[src/rtl/muldiv_seq_if.sv]
`timescale 1ns/1ps
// muldiv_seq_if: request (start/flush/op/operands) and response (busy/done/result/div_zero) of the mul/div unit.
interface muldiv_seq_if #(
  parameter int WIDTH = 32
);
  logic             start;
  logic             flush;
  logic [2:0]       op;
  logic [WIDTH-1:0] a;
  logic [WIDTH-1:0] b;
  logic             busy;
  logic             done;
  logic [WIDTH-1:0] result;
  logic             div_zero;

  modport master (
    output start, flush, op, a, b,
    input  busy, done, result, div_zero
  );

  modport slave (
    input  start, flush, op, a, b,
    output busy, done, result, div_zero
  );
endinterface

[src/rtl/muldiv_seq.sv]
`timescale 1ns/1ps
// muldiv_seq: shared radix-2 shift-add multiplier / restoring divider; MULDIV_EARLY_OUT_EN skips iteration on a zero operand.
// Latency: done in the cycle after edge E+WIDTH+2; start is ignored while busy (no queueing), flush cancels CALC/FIX.
module muldiv_seq #(
  parameter int WIDTH = 32,
  parameter int CNT_W = 6
) (
  input logic         clk,
  input logic         rst,
  muldiv_seq_if.slave bus
);

  typedef enum logic [1:0] {
    IDLE = 2'd0,
    CALC = 2'd1,
    FIX  = 2'd2,
    DONE = 2'd3
  } state_t;

  localparam logic [CNT_W-1:0] LAST = CNT_W'(WIDTH - 1);

  state_t             state;
  state_t             state_nxt;
  logic [CNT_W-1:0]   cnt;
  logic               is_div_q;
  logic               sel_hi_q;
  logic               sa_q;
  logic               sb_q;
  logic [WIDTH-1:0]   a_q;
  logic [WIDTH-1:0]   opb_q;
  logic [2*WIDTH-1:0] acc;
  logic [WIDTH-1:0]   res_q;
  logic               dz_q;
  logic [WIDTH-1:0]   result_q;
  logic               div_zero_q;
  logic               done_q;

  logic               in_signed;
  logic               a_neg;
  logic               b_neg;
  logic [WIDTH-1:0]   abs_a;
  logic [WIDTH-1:0]   abs_b;
  logic               accept;
  logic               early_out;

  assign in_signed = ~bus.op[1];
  assign a_neg     = in_signed & bus.a[WIDTH-1];
  assign b_neg     = in_signed & bus.b[WIDTH-1];
  assign abs_a     = a_neg ? -bus.a : bus.a;
  assign abs_b     = b_neg ? -bus.b : bus.b;
  assign accept    = bus.start & ~bus.flush;

`ifdef MULDIV_EARLY_OUT_EN
  // A zero operand makes both product and quotient/remainder zero; FIX handles b==0 overrides.
  assign early_out = (bus.a == '0) || (bus.b == '0);
`else
  assign early_out = 1'b0;
`endif

  // Multiply: acc = {partial product, remaining multiplier bits}, multiplier consumed LSB first.
  logic [WIDTH:0]     mul_sum;
  logic [2*WIDTH-1:0] mul_nxt;
  assign mul_sum = {1'b0, acc[2*WIDTH-1:WIDTH]} + {1'b0, opb_q};
  assign mul_nxt = acc[0] ? {mul_sum, acc[WIDTH-1:1]} : {1'b0, acc[2*WIDTH-1:1]};

  // Divide: acc = {remainder, dividend/quotient}; shifted remainder needs one extra bit.
  logic [WIDTH:0]     div_hi;
  logic               div_ge;
  logic [WIDTH-1:0]   div_sub;
  logic [2*WIDTH-1:0] div_nxt;
  assign div_hi  = acc[2*WIDTH-1:WIDTH-1];
  assign div_ge  = div_hi >= {1'b0, opb_q};
  assign div_sub = div_hi[WIDTH-1:0] - opb_q;
  assign div_nxt = {div_ge ? div_sub : div_hi[WIDTH-1:0], acc[WIDTH-2:0], div_ge};

  logic [2*WIDTH-1:0] prod_fix;
  logic [WIDTH-1:0]   quot_fix;
  logic [WIDTH-1:0]   rem_fix;
  logic               b_zero;
  logic [WIDTH-1:0]   fix_res;
  logic               fix_dz;

  assign prod_fix = (sa_q ^ sb_q) ? -acc : acc;
  assign quot_fix = (sa_q ^ sb_q) ? -acc[WIDTH-1:0] : acc[WIDTH-1:0];
  assign rem_fix  = sa_q ? -acc[2*WIDTH-1:WIDTH] : acc[2*WIDTH-1:WIDTH];
  assign b_zero   = (opb_q == '0);
  assign fix_dz   = is_div_q & b_zero;

  always_comb begin
    fix_res = '0;
    case ({is_div_q, sel_hi_q})
      2'b00:   fix_res = prod_fix[WIDTH-1:0];
      2'b01:   fix_res = prod_fix[2*WIDTH-1:WIDTH];
      2'b10:   fix_res = b_zero ? '1 : quot_fix;
      default: fix_res = b_zero ? a_q : rem_fix;
    endcase
  end

  always_ff @(posedge clk or posedge rst) begin
    if (rst) begin
      state <= IDLE;
    end else begin
      state <= state_nxt;
    end
  end

  always_comb begin
    state_nxt = state;
    case (state)
      IDLE: begin
        if (accept) begin
          state_nxt = early_out ? FIX : CALC;
        end
      end
      CALC: begin
        if (bus.flush) begin
          state_nxt = IDLE;
        end else if (cnt == LAST) begin
          state_nxt = FIX;
        end
      end
      FIX: begin
        state_nxt = bus.flush ? IDLE : DONE;
      end
      DONE: begin
        state_nxt = IDLE;
      end
      default: begin
        state_nxt = IDLE;
      end
    endcase
  end

  always_ff @(posedge clk or posedge rst) begin
    if (rst) begin
      cnt        <= '0;
      is_div_q   <= 1'b0;
      sel_hi_q   <= 1'b0;
      sa_q       <= 1'b0;
      sb_q       <= 1'b0;
      a_q        <= '0;
      opb_q      <= '0;
      acc        <= '0;
      res_q      <= '0;
      dz_q       <= 1'b0;
      result_q   <= '0;
      div_zero_q <= 1'b0;
      done_q     <= 1'b0;
    end else begin
      done_q <= (state == DONE);
      case (state)
        IDLE: begin
          if (accept) begin
            is_div_q <= bus.op[2];
            sel_hi_q <= bus.op[0];
            sa_q     <= a_neg;
            sb_q     <= b_neg;
            a_q      <= bus.a;
            opb_q    <= abs_b;
            cnt      <= '0;
            acc      <= early_out ? '0 : {{WIDTH{1'b0}}, abs_a};
          end
        end
        CALC: begin
          acc <= is_div_q ? div_nxt : mul_nxt;
          cnt <= cnt + CNT_W'(1);
        end
        FIX: begin
          res_q <= fix_res;
          dz_q  <= fix_dz;
        end
        DONE: begin
          // Outputs only change here, so a flushed op leaves the previous result intact.
          result_q   <= res_q;
          div_zero_q <= dz_q;
        end
        default: begin
        end
      endcase
    end
  end

  assign bus.busy     = (state != IDLE);
  assign bus.done     = done_q;
  assign bus.result   = result_q;
  assign bus.div_zero = div_zero_q;

endmodule

[src/flat_wrapper.sv]
// flat-port wrapper written by rule: the top's interface ports become plain ports
module muldiv_seq_flat 
#(
  parameter int WIDTH = 32,
  parameter int CNT_W = 6
)
  (clk, rst, bus_start, bus_flush, bus_op, bus_a, bus_b, bus_busy, bus_done, bus_result, bus_div_zero);
  muldiv_seq_if #(.WIDTH(WIDTH)) bus_i ();
  input logic clk;
  input logic rst;
  input wire logic [$bits(bus_i.start)-1:0] bus_start;
  input wire logic [$bits(bus_i.flush)-1:0] bus_flush;
  input wire logic [$bits(bus_i.op)-1:0] bus_op;
  input wire logic [$bits(bus_i.a)-1:0] bus_a;
  input wire logic [$bits(bus_i.b)-1:0] bus_b;
  output wire logic [$bits(bus_i.busy)-1:0] bus_busy;
  output wire logic [$bits(bus_i.done)-1:0] bus_done;
  output wire logic [$bits(bus_i.result)-1:0] bus_result;
  output wire logic [$bits(bus_i.div_zero)-1:0] bus_div_zero;
  assign bus_i.start = bus_start;
  assign bus_i.flush = bus_flush;
  assign bus_i.op = bus_op;
  assign bus_i.a = bus_a;
  assign bus_i.b = bus_b;
  assign bus_busy = bus_i.busy;
  assign bus_done = bus_i.done;
  assign bus_result = bus_i.result;
  assign bus_div_zero = bus_i.div_zero;
  muldiv_seq #(.WIDTH(WIDTH), .CNT_W(CNT_W)) u_core (.clk(clk), .rst(rst), .bus(bus_i));
endmodule
[config.mk]
export PLATFORM = ihp-sg13g2
export DESIGN_NAME = muldiv_seq_flat
export DESIGN_NICKNAME = d
export VERILOG_FILES = /design/src/rtl/muldiv_seq_if.sv /design/src/rtl/muldiv_seq.sv /design/src/flat_wrapper.sv
export SDC_FILE = /design/constraint.sdc
export NUM_CORES = 1
export LEC_CHECK = 0
export BUFFER_PORTS_ARGS = -buffer_cell sg13g2_buf_2
export CELL_PAD_IN_SITES_DETAIL_PLACEMENT = 0
export CELL_PAD_IN_SITES_GLOBAL_PLACEMENT = 1
export CORE_ASPECT_RATIO = 0.9
export CORE_UTILIZATION = 25
export CTS_CLUSTER_DIAMETER = 50
export DETAILED_ROUTE_END_ITERATION = 10
export HOLD_SLACK_MARGIN = 0.12
export PLACE_DENSITY = 0.48
export SLEW_MARGIN = 20
export SYNTH_ARGS = -nofsm -noshare
export SYNTH_HDL_FRONTEND = slang
export SYNTH_SLANG_ARGS = --single-unit
[constraint.sdc]
create_clock -name clk -period 5.35 [get_ports clk]
set_clock_uncertainty 0.2 [all_clocks]
set_input_delay 1.07 -clock clk [delete_from_list [all_inputs] [get_ports clk]]
set_output_delay 1.07 -clock clk [all_outputs]
set_load 0.1 [all_outputs]
# --- Word level (Yosys, flattened, before mapping) ---
# Cells that the tools add are included.
totals:
  wordCells: 66
  output_inout_bits: 35
  regBits: 207
  inputBits: 71
op_classes:
  magnitude_cmp: 1
  mux: 20
  n_reduce_logical: 8
  bitwise: 7
  n_eq_ne: 8
  n_addsub: 8
op_table:
  columns: ["cell", "n"]
  rows:
  - ["two-way mux 64 bit", 4]
  - ["two-way mux 32 bit", 7]
  - ["negation 32 bit", 4]
  - ["one-hot mux 64 bit (2 select lines)", 1]
  - ["one-hot mux 32 bit (3 select lines)", 1]
  - ["negation 64 bit", 1]
  - ["adder 32 x 32 -> 33 bit", 1]
  - [">= comparator 33 x 32 -> 1 bit", 1]
  - ["logical NOT 32 bit", 1]
  - ["subtractor 32 bit", 1]
  - ["one-hot mux 6 bit (2 select lines)", 1]
  - ["two-way mux 2 bit", 4]
  - ["one-hot mux 2 bit (4 select lines)", 1]
  - ["adder 6 x 1 -> 6 bit, second input constant", 1]
  - ["equality test 2 bit, second input constant", 3]
  - ["equality test 6 x 5 -> 1 bit, second input constant", 1]
  - ["two-way mux 6 bit", 1]
  - ["AND reduction 2 bit", 3]
  - ["AND 1 bit", 4]
  - ["equality test 2 x 1 -> 1 bit, second input constant", 2]
  - ["logical NOT 2 bit", 2]
  - ["nonzero test 2 bit", 2]
  - ["inequality test 3 x 2 -> 1 bit, second input constant", 1]
  - ["inequality test 2 x 1 -> 1 bit, second input constant", 1]
  - ["other kinds (2)", 3]

# --- Logic depth before layout (Yosys ltp) ---
# Gate-level depths: netlist (run 1).
logic_depth:
  depth_word: 5
  depth_mapped: 18
  mapped_depth_nobuf: 12

# --- Worst setup path before layout (run 1) ---
# Ideal clock, no wire load.
synth_path:
  path_type: "in2reg"
  from: "input bus_b[0]"
  to: "register u_core.opb_q[30]"
  setup_slack_ns: 2.223
  arrival_time_ns: 2.800
  setup_ns: 0.127
  required_time_ns: 5.023
  cell_stages: 15
  path_buffers: 3
  path_cell_list: "or3_1 -> buf_4 -> or4_1 -> buf_1 -> nor4_2 -> nand4_1 -> nor3_1 -> nand3_1 -> buf_2 -> nor4_1 -> nor2b_1 -> nand2b_1 -> nand2_1 -> xor2_1 -> o21ai_1"
synth_between:
  elab_chain_cells: 2
synth_rtl:
  columns: ["item", "line_no", "source"]
  rows:
  - ["from (decl)", "flat_wrapper.sv:15", "input wire logic [$bits(bus_i.b)-1:0] bus_b;"]
  - ["negation 32 bit", "muldiv_seq.sv:50", "assign abs_b = b_neg ? -bus.b : bus.b;"]
  - ["two-way mux 32 bit", "muldiv_seq.sv:50", null]
  - ["to (signal assigned)", "muldiv_seq.sv:159", "opb_q <= abs_b;"]
  - ["to (decl)", "muldiv_seq.sv:30", "logic [WIDTH-1:0] opb_q;"]
# Every way passes these cells.
# A chain may end at the register's enable or synchronous reset.

# --- Worst setup path in the final report (run 1) ---
layout_path:
  from: "register u_core.acc[0]"
  to: "register u_core.res_q[20]"
layout_between:
  elab_chain_cells: 4
  word_cells_on_any_way: 6
  classes_between: "add/sub (2); mux (4)"
layout_rtl:
  columns: ["item", "line_no", "source"]
  rows:
  - ["from (decl)", "muldiv_seq.sv:31", "logic [2*WIDTH-1:0] acc;"]
  - ["from (signal assigned)", "muldiv_seq.sv:161", "acc <= early_out ? '0 : {{WIDTH{1'b0}}, abs_a};"]
  - ["from (signal assigned)", "muldiv_seq.sv:165", "acc <= is_div_q ? div_nxt : mul_nxt;"]
  - ["negation 32 bit", "muldiv_seq.sv:84", "assign quot_fix = (sa_q ^ sb_q) ? -acc[WIDTH-1:0] : acc[WIDTH-1:0];"]
  - ["two-way mux 32 bit", "muldiv_seq.sv:84", null]
  - ["two-way mux 32 bit", "muldiv_seq.sv:94", "2'b10: fix_res = b_zero ? '1 : quot_fix;"]
  - ["one-hot mux 32 bit (3 select lines) (*)", "muldiv_seq.sv:91", "case ({is_div_q, sel_hi_q})"]
  - ["to (signal assigned)", "muldiv_seq.sv:169", "res_q <= fix_res;"]
  - ["to (decl)", "muldiv_seq.sv:32", "logic [WIDTH-1:0] res_q;"]
# Every way passes the cells marked *; elsewhere a longest branch is shown, timed or not.

==> results of run 1 <==
[sequential cells by signal, summed over array words and instances (netlist names), 2 cells and up]
signal,count
u_core.bus.result,32
u_core.opb_q,32
u_core.a_q,32
u_core.state,2
u_core.res_q,32
u_core.cnt,6
u_core.acc,64
[metrics by stage]
stage | util (%) | instances
floorplan | - | 2357
global placement | 25.38 | 2390
detailed placement | 25.38 | 2390
CTS | 28.17 | 2521
global route | 28.17 | 2521
finish | 28.17 | 2521
[report_power, final]
group	internal [mW]	switching [mW]
clock	1.45	0.617
combinational	1.11	1.73
sequential	2.46	0.283
total	5.01	2.63
[placed cells by master (no fill, tap or decap), types with 38 or more instances in the layout]
cell type / count
xor2_1: 71
nand3_1: 51
buf_2: 109
nand2_1: 299
nand2b_1: 57
buf_16: 50
nor2b_1: 38
dlygate4sd3_1: 56
mux2_1: 93
nor3_1: 66
a221oi_1: 63
a21oi_1: 135
dfrbpq_1: 207
buf_1: 228
xnor2_1: 166
inv_1: 93
o21ai_1: 298
nor2_1: 182
a22oi_1: 44
[layout make-up]
type / count / area share [%]
flip-flops and latches: 207 / 29.05
clock buffers: 55 / 6.835
inverters: 86 / 1.341
clock inverters: 20 / 0.4418
multi-input cells: 1760 / 52.14
repair buffers: 393 / 10.19
[layer usage]
layer   up-vias  wire [um]  track usage (%)
Metal5        -         18                0
Metal4        2       1949          0.04688
Metal3      310      44020            13.69
Metal2     7764      40140            15.61
Metal1     8413          -                -
[final timing paths]
path                                             startpoint                               end  slack [ns]  cells past startpoint
worst max register to register    u_core.acc[0]$_DFFE_PP0P_      u_core.res_q[20]$_DFFE_PP0P_        1.97                     14
max in group asynchronous                               rst  u_core.bus.result[5]$_DFFE_PP0P_        2.72                      7
min in group asynchronous                               rst           u_core.sa_q$_DFFE_PP0P_        1.10                      2
worst max-delay path              u_core.acc[0]$_DFFE_PP0P_      u_core.res_q[20]$_DFFE_PP0P_        1.97                     14
worst min register to register  u_core.res_q[9]$_DFFE_PP0P_  u_core.bus.result[9]$_DFFE_PP0P_        0.11                      1
worst min-delay path            u_core.res_q[9]$_DFFE_PP0P_  u_core.bus.result[9]$_DFFE_PP0P_        0.11                      1
[critical path, stage by stage, from the launching register on]
cell      delay, ns
dfrbpq_1       0.25
or4_1          0.29
or4_1          0.27
or4_1          0.26
nor4_2         0.28
nand3b_1       0.27
nor3_2         0.19
nand2b_2       0.21
buf_1          0.21
buf_1          0.20
o21ai_1        0.16
nor3_1         0.06
a221oi_1       0.16
a21oi_1        0.14
o21ai_1        0.10
[kinds of logic (layout without fill, tap and decap cells)]
group                  count (synthesis)  after routing  synth area share, %
AND/OR/NAND/NOR                      857            857                23.44
AO/OA/AOI/OAI                        573            573                18.35
buffers and inverters                390            554                9.398
XOR/XNOR                             237            237                11.00
flip-flops                           207            207                32.42
multiplexers                          93             93                5.395
==> reports/qor.txt, run 1 <==
Status -> completed
Power per cell area -> 219.2 nW/um^2
Largest net degree at the start of global routing -> 9
Power Total -> 7.650 mW
Final worst slack -> 1.974 ns
Dominant cell type by area after synthesis -> dfrbpq_1
Top_reg_cell synth -> dfrbpq_1
Longest Clk Path Bufs -> 3
FMAX -> 0.2962 GHz
Worst slew pin tran -> 0.5569 ns
Layout area overhead -> 11.60%
H-tree Lvls -> 3
Pins Over Slew Limit -> 0
Period minus WS final -> 3.376 ns
Top cell type's share of synthesized area -> 32.42%
Initial antenna violation count -> 0
Mapped Cells -> 2357
First-pass GRT wire length -> 127.2 mm
Worst Setup End Kind -> flop
CP startpoint kind -> flop
Worst-path clk slew -> 0.02 ns
Sequential share of the synthesized area -> 32.42%
Hpwl dp -> 71.23 mm
Placed Area -> 31450 um^2
Slew headroom -> 77.79%
#FFs+latches synth -> 207
Pre-CTS WS -> 1.803 ns
RSZ-0062 raised after global routing -> no
Crit path required time -> 5.30 ns
Max-fanout violation count -> 0
Most frequent cell after synthesis -> nand2_1
Layout cell share with drive strength beyond 1 -> 7.616%
CTS Hold Buffers Added -> 56
Die height -> 370.6 um
Mapped Area -> 31280 um^2
# fillers -> 8528
Hold Slack -> 0.1125 ns
Row cnt -> 88
CTS tree -> built
CTS Sinks -> 207
Commonest cells post-synth -> 299 x nand2_1, 298 x o21ai_1, 242 x buf_1, 207 x dfrbpq_1, 182 x nor2_1
DRT Pass-1 Iters -> 4
Fin nets -> 2567
Die Area -> 151100 um^2
Final Hold Viols -> 0
Maximum vdd ir drop -> 4440 uV
Avg WL per Cell -> 34.17 um
Total wire length -> 86.13 mm
Worst-Skew Late Latency -> 0.28 ns
# diodes -> 0
Num ports -> 106
Post-Route Setup TNS -> 0 ns
Drt initial violations -> 746
Initial core utilization -> 25.24%
Min-delay worst type -> reg2reg
Cts repair resizes -> 0
Postcts setup bufs -> 0
DRC Markers -> 0
Via count -> 16490
Root Buffer -> buf_16
Routability cong. -> 0.4873
Maxcap violations -> 0
Register area -> 10140 um^2
P_leak -> 5725 nW
Area taken by multi-input logic gates -> 18200 um^2
Core Footprint -> 123900 um^2
Yosys cell types -> 34
Grt total ovfl -> 0
Average size of a mapped cell -> 13.27 um^2
DRT antenna net count -> 0
WS Path Type -> reg2reg
Leading post-synthesis cells by cell area -> dfrbpq_1 32%, o21ai_1 8.6%, xnor2_1 7.7%
Final setup vio count -> 0
Die W -> 407.8 um
Num CTS Buffers -> 48
Drt via density -> 6.541
Vias in the first global route -> 17010
Critical-path maximum fanout -> 8
Tcrit/Tclk final -> 63.11%
Yosys warns -> 1
Syn_nets -> 2428
CP Data Arrival Time -> 3.33 ns
Fin area -> 34910 um^2
IO buf count -> 105
GRT Total Usage -> 7.316%
Tapcell Cnt -> 0
Power figures use the tool's default switching activity.
==> inputs of run 2 (changes only) <==
clock period = 3.3 ns   (was 5.35 ns; I/O delays follow)
==> run 2 against run 1 <==
  * Clock power grew 87%
  * Non-clock buffer count rose by 51
  * Sequential cell count stayed put
  * Wire length up 3.6%
  * Critical path type unchanged
==> reports/qor.txt, run 2 (synthesis results as in run 1) <==
Status -> completed
Via count -> 16720 (+1.4%)
Drt via density -> 6.477 (-0.98%)
FMAX -> 0.3310 GHz (+12%)
Tapcell Cnt -> 0 (unchanged)
Worst path most repeated cell -> or4_1
DRT Pass-1 Iters -> 5 (+1)
DRC Markers -> 0 (unchanged)
Worst-Skew Late Latency -> 0.29 ns (about the same)
Largest net degree at the start of global routing -> 9 (unchanged)
# diodes -> 0 (unchanged)
GRT Total Usage -> 7.580% (+0.26 points)
Power per cell area -> 364.5 nW/um^2 (+66%)
Pins Over Slew Limit -> 0 (unchanged)
Metal4 WL post-DR -> 1.804 mm (-7.4%)
Power Total -> 13.05 mW (+71%)
Initial antenna violation count -> 0 (unchanged)
Final Hold Viols -> 0 (unchanged)
CP Data Arrival Time -> 2.97 ns (-0.36 ns)
Vias in the first global route -> 17390 (+2.2%)
Grt total ovfl -> 0 (unchanged)
Fin nets -> 2621 (+2.1%)
Commonest non-fill, non-tap cell in the layout -> nand2_1
DP Cell Count -> 2439 (+2.1%)
CP peak stage delay -> 0.31 ns (+0.02 ns)
Core Footprint -> 123900 um^2 (unchanged)
DRT antenna net count -> 0 (unchanged)
Critical Path, Cell by Cell -> or4_1 -> or4_1 -> or4_1 -> nor4_2 -> nand3b_1 -> nor3_2 -> nand2b_2 -> buf_2 -> nor3_2 -> nor2_1 -> xor2_1 -> a221oi_1 -> o21ai_1
Postcts setup bufs -> 0 (unchanged)
Max reg flops -> 64 (unchanged)
Die height -> 370.6 um (unchanged)
CTS Sinks -> 207 (unchanged)
WS Path Type -> reg2reg
Wire length on Metal3 -> 45.70 mm (+3.8%)
Routability cong. -> 0.4850 (-0.47%)
Reg with most FFs -> u_core.acc
Layout cell share with drive strength beyond 1 -> 8.175% (+0.56 points)
IO buf count -> 105 (unchanged)
Min-delay worst type -> reg2reg
Crit path required time -> 3.25 ns (-2.05 ns)
Layout area overhead -> 14.46%
Total wire length -> 89.25 mm (+3.6%)
Period minus WS final -> 3.021 ns (-0.3553 ns)
Avg WL per Cell -> 34.58 um (+1.2%)
Final setup vio count -> 0 (unchanged)
Die W -> 407.8 um (unchanged)
Tcrit/Tclk final -> 91.54% (+28 points)
Worst slew pin tran -> 0.5045 ns (-0.05244 ns)
Worst-path clk slew -> 0.02 ns (about the same)
First-pass GRT wire length -> 130.9 mm (+2.9%)
Slew headroom -> 79.88% (+2.1 points)
Drt initial violations -> 841 (+13%)
Non-filler cells, final -> 2581 (+2.4%)
Die Area -> 151100 um^2 (unchanged)
Maximum vdd ir drop -> 7938 uV (+79%)
Metal2 Wirelength -> 41.67 mm (+3.8%)
Post-Route Setup TNS -> 0 ns (unchanged)
Maxcap violations -> 0 (unchanged)
Max-fanout violation count -> 0 (unchanged)
CP startpoint kind -> flop
# fillers -> 8587 (+0.69%)
Top Metal Used -> Metal5
Worst Setup End Kind -> flop
Row cnt -> 88 (unchanged)
CTS tree -> built
Critical-path maximum fanout -> 8 (unchanged)
CTS Hold Buffers Added -> 58 (+3.6%)
Critical Path Slowest Stage Cell -> a221oi_1
Num ports -> 106 (unchanged)
Most frequent cells in the layout -> 299 x nand2_1, 298 x o21ai_1, 268 x buf_1, 207 x dfrbpq_1, 182 x nor2_1
P_leak -> 5662 nW (-1.1%)
Num CTS Buffers -> 51 (+6.3%)
Register area -> 10140 um^2 (unchanged)
H-tree Lvls -> 3 (unchanged)
Root Buffer -> buf_16
Area taken by multi-input logic gates -> 18200 um^2 (unchanged)
Initial core utilization -> 25.24% (unchanged)
Cts repair resizes -> 0 (unchanged)
Hpwl dp -> 73.31 mm (+2.9%)
Longest Clk Path Bufs -> 3 (unchanged)
RSZ-0062 raised after global routing -> no
==> run 2: cell count changes in the layout (fill, tap and decap cells not counted), sizes merged <==
cell / change
dlygate4sd3: +2
buf: +58
==> run 2: worst paths after layout <==
path | startpoint | to | slack [ns] | cells after the start
hold / removal | u_core.res_q[19]$_DFFE_PP0P_ | u_core.bus.result[19]$_DFFE_PP0P_ | 0.11 | 1
hold reg to reg | u_core.res_q[19]$_DFFE_PP0P_ | u_core.bus.result[19]$_DFFE_PP0P_ | 0.11 | 1
setup / recovery | u_core.acc[2]$_DFFE_PP0P_ | u_core.res_q[6]$_DFFE_PP0P_ | 0.28 | 13
max in group asynchronous | rst | u_core.bus.result[2]$_DFFE_PP0P_ | 1.59 | 6
min in group asynchronous | rst | u_core.acc[61]$_DFFE_PP0P_ | 0.50 | 2
setup reg to reg | u_core.acc[2]$_DFFE_PP0P_ | u_core.res_q[6]$_DFFE_PP0P_ | 0.28 | 13
==> run 2: cell type report <==
class | instances | share of cell area (%)
clock buffer | 64 | 7.926
inverter | 86 | 1.313
clock inverter | 20 | 0.4004
multi-input combinational | 1760 | 50.83
timing repair buffer | 444 | 11.21
sequential | 207 | 28.32
==> run 2: metrics by stage <==
stage          cell area (um^2)  hold slack [ns]  utilization [%]  worst slack (ns)
5_1_grt                   35800           0.1313            28.90            0.1097
3_3_place_gp              31870          0.07489            25.72            0.1921
3_5_place_dp              31870          0.07760            25.72            0.1654
6_report                  35800           0.1147            28.90            0.2792
2_1_floorplan             31280          0.06041                -            0.4523
4_1_cts                   35800           0.1206            28.90            0.3157
==> run 2: power by group <==
group / switching (mW) / internal (mW)
logic: 2.88 / 1.86
clock network: 1.09 / 2.77
registers: 0.468 / 3.98
total: 4.43 / 8.61
==> run 2: critical path, delay by kind of cell (launching register included) <==
kind            cells  cell delay (ns)
compound gates      2             0.41
xor+xnor            1             0.11
buf+inv             1             0.17
flops               1             0.24
simple gates        9             1.75
==> run 2: layer usage <==
metal,GRT usage (%),up-vias
Metal3,14.30,302
Metal2,16.00,7879
Metal4,0.07170,14
Metal1,-,8521
Metal5,0,-
==> inputs of run 3 (changes only) <==
PLACE_DENSITY = 0.46   (was 0.48)
==> run 3 against run 2 <==
  * Clock power up 4%
  * Sequential cell count is the same
  * Combinational power hardly changed
  * Via count fell by 1.7%
  * First-iteration DRC count decreased by 0.83%
  * Sequential power hardly changed
  * Critical endpoint is now u_core.res_q[31]$_DFFE_PP0P_
==> reports/qor.txt, run 3 (synthesis results as in run 1) <==
Power per cell area -> 367.5 nW/um^2 (+0.82%)
# diodes -> 0 (unchanged)
Min-delay worst type -> reg2reg
Num CTS Buffers -> 50 (-2.0%)
Sequential Power Share -> 33.6% (-0.5 points)
DRT antenna net count -> 0 (unchanged)
Die height -> 370.6 um (unchanged)
Layout area overhead -> 15.23%
Via count -> 16430 (-1.7%)
Critical Path, Cell by Cell -> or4_1 -> or4_1 -> or4_1 -> nor4_2 -> nand3b_1 -> nor3_2 -> nor2b_2 -> buf_2 -> a21oi_1 -> xnor2_1 -> a221oi_1 -> o21ai_1
Pins Over Slew Limit -> 0 (unchanged)
Hpwl dp -> 74.17 mm (+1.2%)
Sw Pwr -> 4.428 mW (about the same)
Routability cong. -> 0.4910 (+1.2%)
P_leak -> 5658 nW (about the same)
Total wire length -> 89.39 mm (+0.16%)
Initial antenna violation count -> 0 (unchanged)
FMAX -> 0.3285 GHz (-0.77%)
Critical-path maximum fanout -> 8 (unchanged)
Status -> completed
# fillers -> 8538 (-0.57%)
Commonest non-fill, non-tap cell in the layout -> nand2_1
Critical Path Slowest Stage Cell -> a221oi_1
WP depth -> 12 (-1)
Final Hold Viols -> 0 (unchanged)
Die Area -> 151100 um^2 (unchanged)
Vias in the first global route -> 17400 (+0.052%)
Drt via density -> 6.350 (-2.0%)
Root Buffer -> buf_16
Grt total ovfl -> 0 (unchanged)
Max-fanout violation count -> 0 (unchanged)
RSZ-0062 raised after global routing -> no
Flop-to-flop setup slack -> 0.26 ns (-0.02 ns)
Period minus WS final -> 3.044 ns (+0.02331 ns)
Worst setup endpoint -> u_core.res_q[31]$_DFFE_PP0P_
Worst Setup End Kind -> flop
Worst slew pin tran -> 0.8133 ns (+0.3088 ns)
Internal power -> 8.813 mW (+2.3%)
Fin nets -> 2625 (+0.15%)
Layout cell share with drive strength beyond 1 -> 8.388% (+0.21 points)
Combinational fraction of design power -> 35.9% (-0.4 points)
Reg with most FFs -> u_core.acc
Avg WL per Cell -> 34.55 um (about the same)
Initial core utilization -> 25.24% (unchanged)
DRT Pass-1 Iters -> 4 (-1)
Final setup vio count -> 0 (unchanged)
CP Data Arrival Time -> 3.00 ns (+0.03 ns)
DRC Markers -> 0 (unchanged)
GRT Total Usage -> 7.659% (+0.080 points)
Worst-Skew Late Latency -> 0.28 ns (about the same)
Worst-path clk slew -> 0.02 ns (about the same)
Slew headroom -> 67.56% (-12 points)
CTS Sinks -> 207 (unchanged)
Maximum vdd ir drop -> 5605 uV (-29%)
CP startpoint kind -> flop
First-pass GRT wire length -> 132.3 mm (+1.1%)
Longest Clk Path Bufs -> 3 (unchanged)
Num ports -> 106 (unchanged)
Max reg flops -> 64 (unchanged)
Power Total -> 13.25 mW (+1.5%)
Launch point of the worst reg-to-reg path -> u_core.acc[3]$_DFFE_PP0P_
Worst path most repeated cell -> or4_1
Hold Slack -> 0.1104 ns (-0.004301 ns)
Tcrit/Tclk final -> 92.25% (+0.71 points)
WS Path Type -> reg2reg
Core Footprint -> 123900 um^2 (unchanged)
Tapcell Cnt -> 0 (unchanged)
Reg2Reg Depth -> 12 (-1)
IO buf count -> 105 (unchanged)
Post-Route Setup TNS -> 0 ns (unchanged)
Clock share of power -> 30.5% (+0.9 points)
H-tree Lvls -> 3 (unchanged)
Crit. Startpoint -> u_core.acc[3]$_DFFE_PP0P_
CTS tree -> built
Postcts setup bufs -> 0 (unchanged)
Row cnt -> 88 (unchanged)
CP bufs+invs -> 1 (unchanged)
Crit path required time -> 3.25 ns (about the same)
Delay-heaviest family, CP -> simple AND/OR/NAND/NOR gates
CP peak stage delay -> 0.38 ns (+0.07 ns)
Largest net degree at the start of global routing -> 9 (unchanged)
Drt initial violations -> 834 (-0.83%)
Most frequent cells in the layout -> 299 x nand2_1, 298 x o21ai_1, 261 x buf_1, 207 x dfrbpq_1, 182 x nor2_1
Die W -> 407.8 um (unchanged)
Reg2reg end -> u_core.res_q[31]$_DFFE_PP0P_
Sw Ratio -> 33.43% (-0.52 points)
Maxcap violations -> 0 (unchanged)
-- run 3: cell count changes in the layout (fill, tap and decap cells not counted), sizes merged --
cell	delta
dlygate4sd3	+4
buf	+7
inv	-5
-- run 3: power by group through the flow --
stage / combinational [mW] / sequential [mW] / clock [mW]
floorplan: 3.68 / 4.10 / 0
global route: 5.30 / 4.53 / 4.21
CTS: 4.78 / 4.46 / 4.08
detailed placement: 4.68 / 4.49 / 0
finish: 4.76 / 4.44 / 4.04
global placement: 4.68 / 4.48 / 0
-- run 3: area by class of cell --
type                       instances  area (um^2)  area share, %
sequential                       207        10140          28.14
clock inverter                    15        97.98         0.2718
multi-input combinational       1760        18200          50.49
clock buffer                      70         3045          8.447
timing repair buffer             449         4090          11.35
inverter                          86        469.9          1.304
-- run 3: stage by stage --
step	area (um^2)	setup slack, ns	instances	util [%]
2_1_floorplan	31280	0.4523	2357	-
3_3_place_gp	31880	0.1625	2440	25.73
3_5_place_dp	31880	0.1740	2440	25.73
4_1_cts	36040	0.2149	2587	29.09
5_1_grt	36040	0.07224	2587	29.09
6_report	36040	0.2559	2587	29.09
-- run 3: how the worst min path moves through the flow --
stage,startpoint,endpoint,slack [ns],depth (start not counted)
finish,u_core.a_q[5]$_DFFE_PP0P_,u_core.a_q[5]$_DFFE_PP0P_,0.11,2
detailed placement,u_core.res_q[2]$_DFFE_PP0P_,u_core.res_q[2]$_DFFE_PP0P_,0.08,2
CTS,u_core.a_q[5]$_DFFE_PP0P_,u_core.a_q[5]$_DFFE_PP0P_,0.12,2
global route,u_core.res_q[9]$_DFFE_PP0P_,u_core.bus.result[9]$_DFFE_PP0P_,0.13,1
floorplan,u_core.a_q[4]$_DFFE_PP0P_,u_core.a_q[4]$_DFFE_PP0P_,0.06,2
global placement,u_core.dz_q$_DFFE_PP0P_,u_core.dz_q$_DFFE_PP0P_,0.08,2
-- run 3: layer usage --
metal | global-route usage, % | wire length [um] | vias to the layer above
Metal1 | - | - | 8538
Metal2 | 16.32 | 42400 | 7680
Metal3 | 14.33 | 45660 | 208
Metal4 | 0.05792 | 1333 | 2
Metal5 | 0 | 4 | -
-- run 3: worst register-to-register path, stage by stage (launching register included) --
cell	delay, ns
dfrbpq_1	0.22
or4_1	0.27
or4_1	0.27
or4_1	0.25
nor4_2	0.17
nand3b_1	0.19
nor3_2	0.18
nor2b_2	0.24
buf_2	0.20
a21oi_1	0.10
xnor2_1	0.15
a221oi_1	0.38
o21ai_1	0.10
-- run 3: timing repair --
action	4_1_cts	5_1_grt
hold buffers	62	0
endpoints found under the hold margin	43	0
endpoints found under the setup margin	0	1
gates resized for setup	0	1
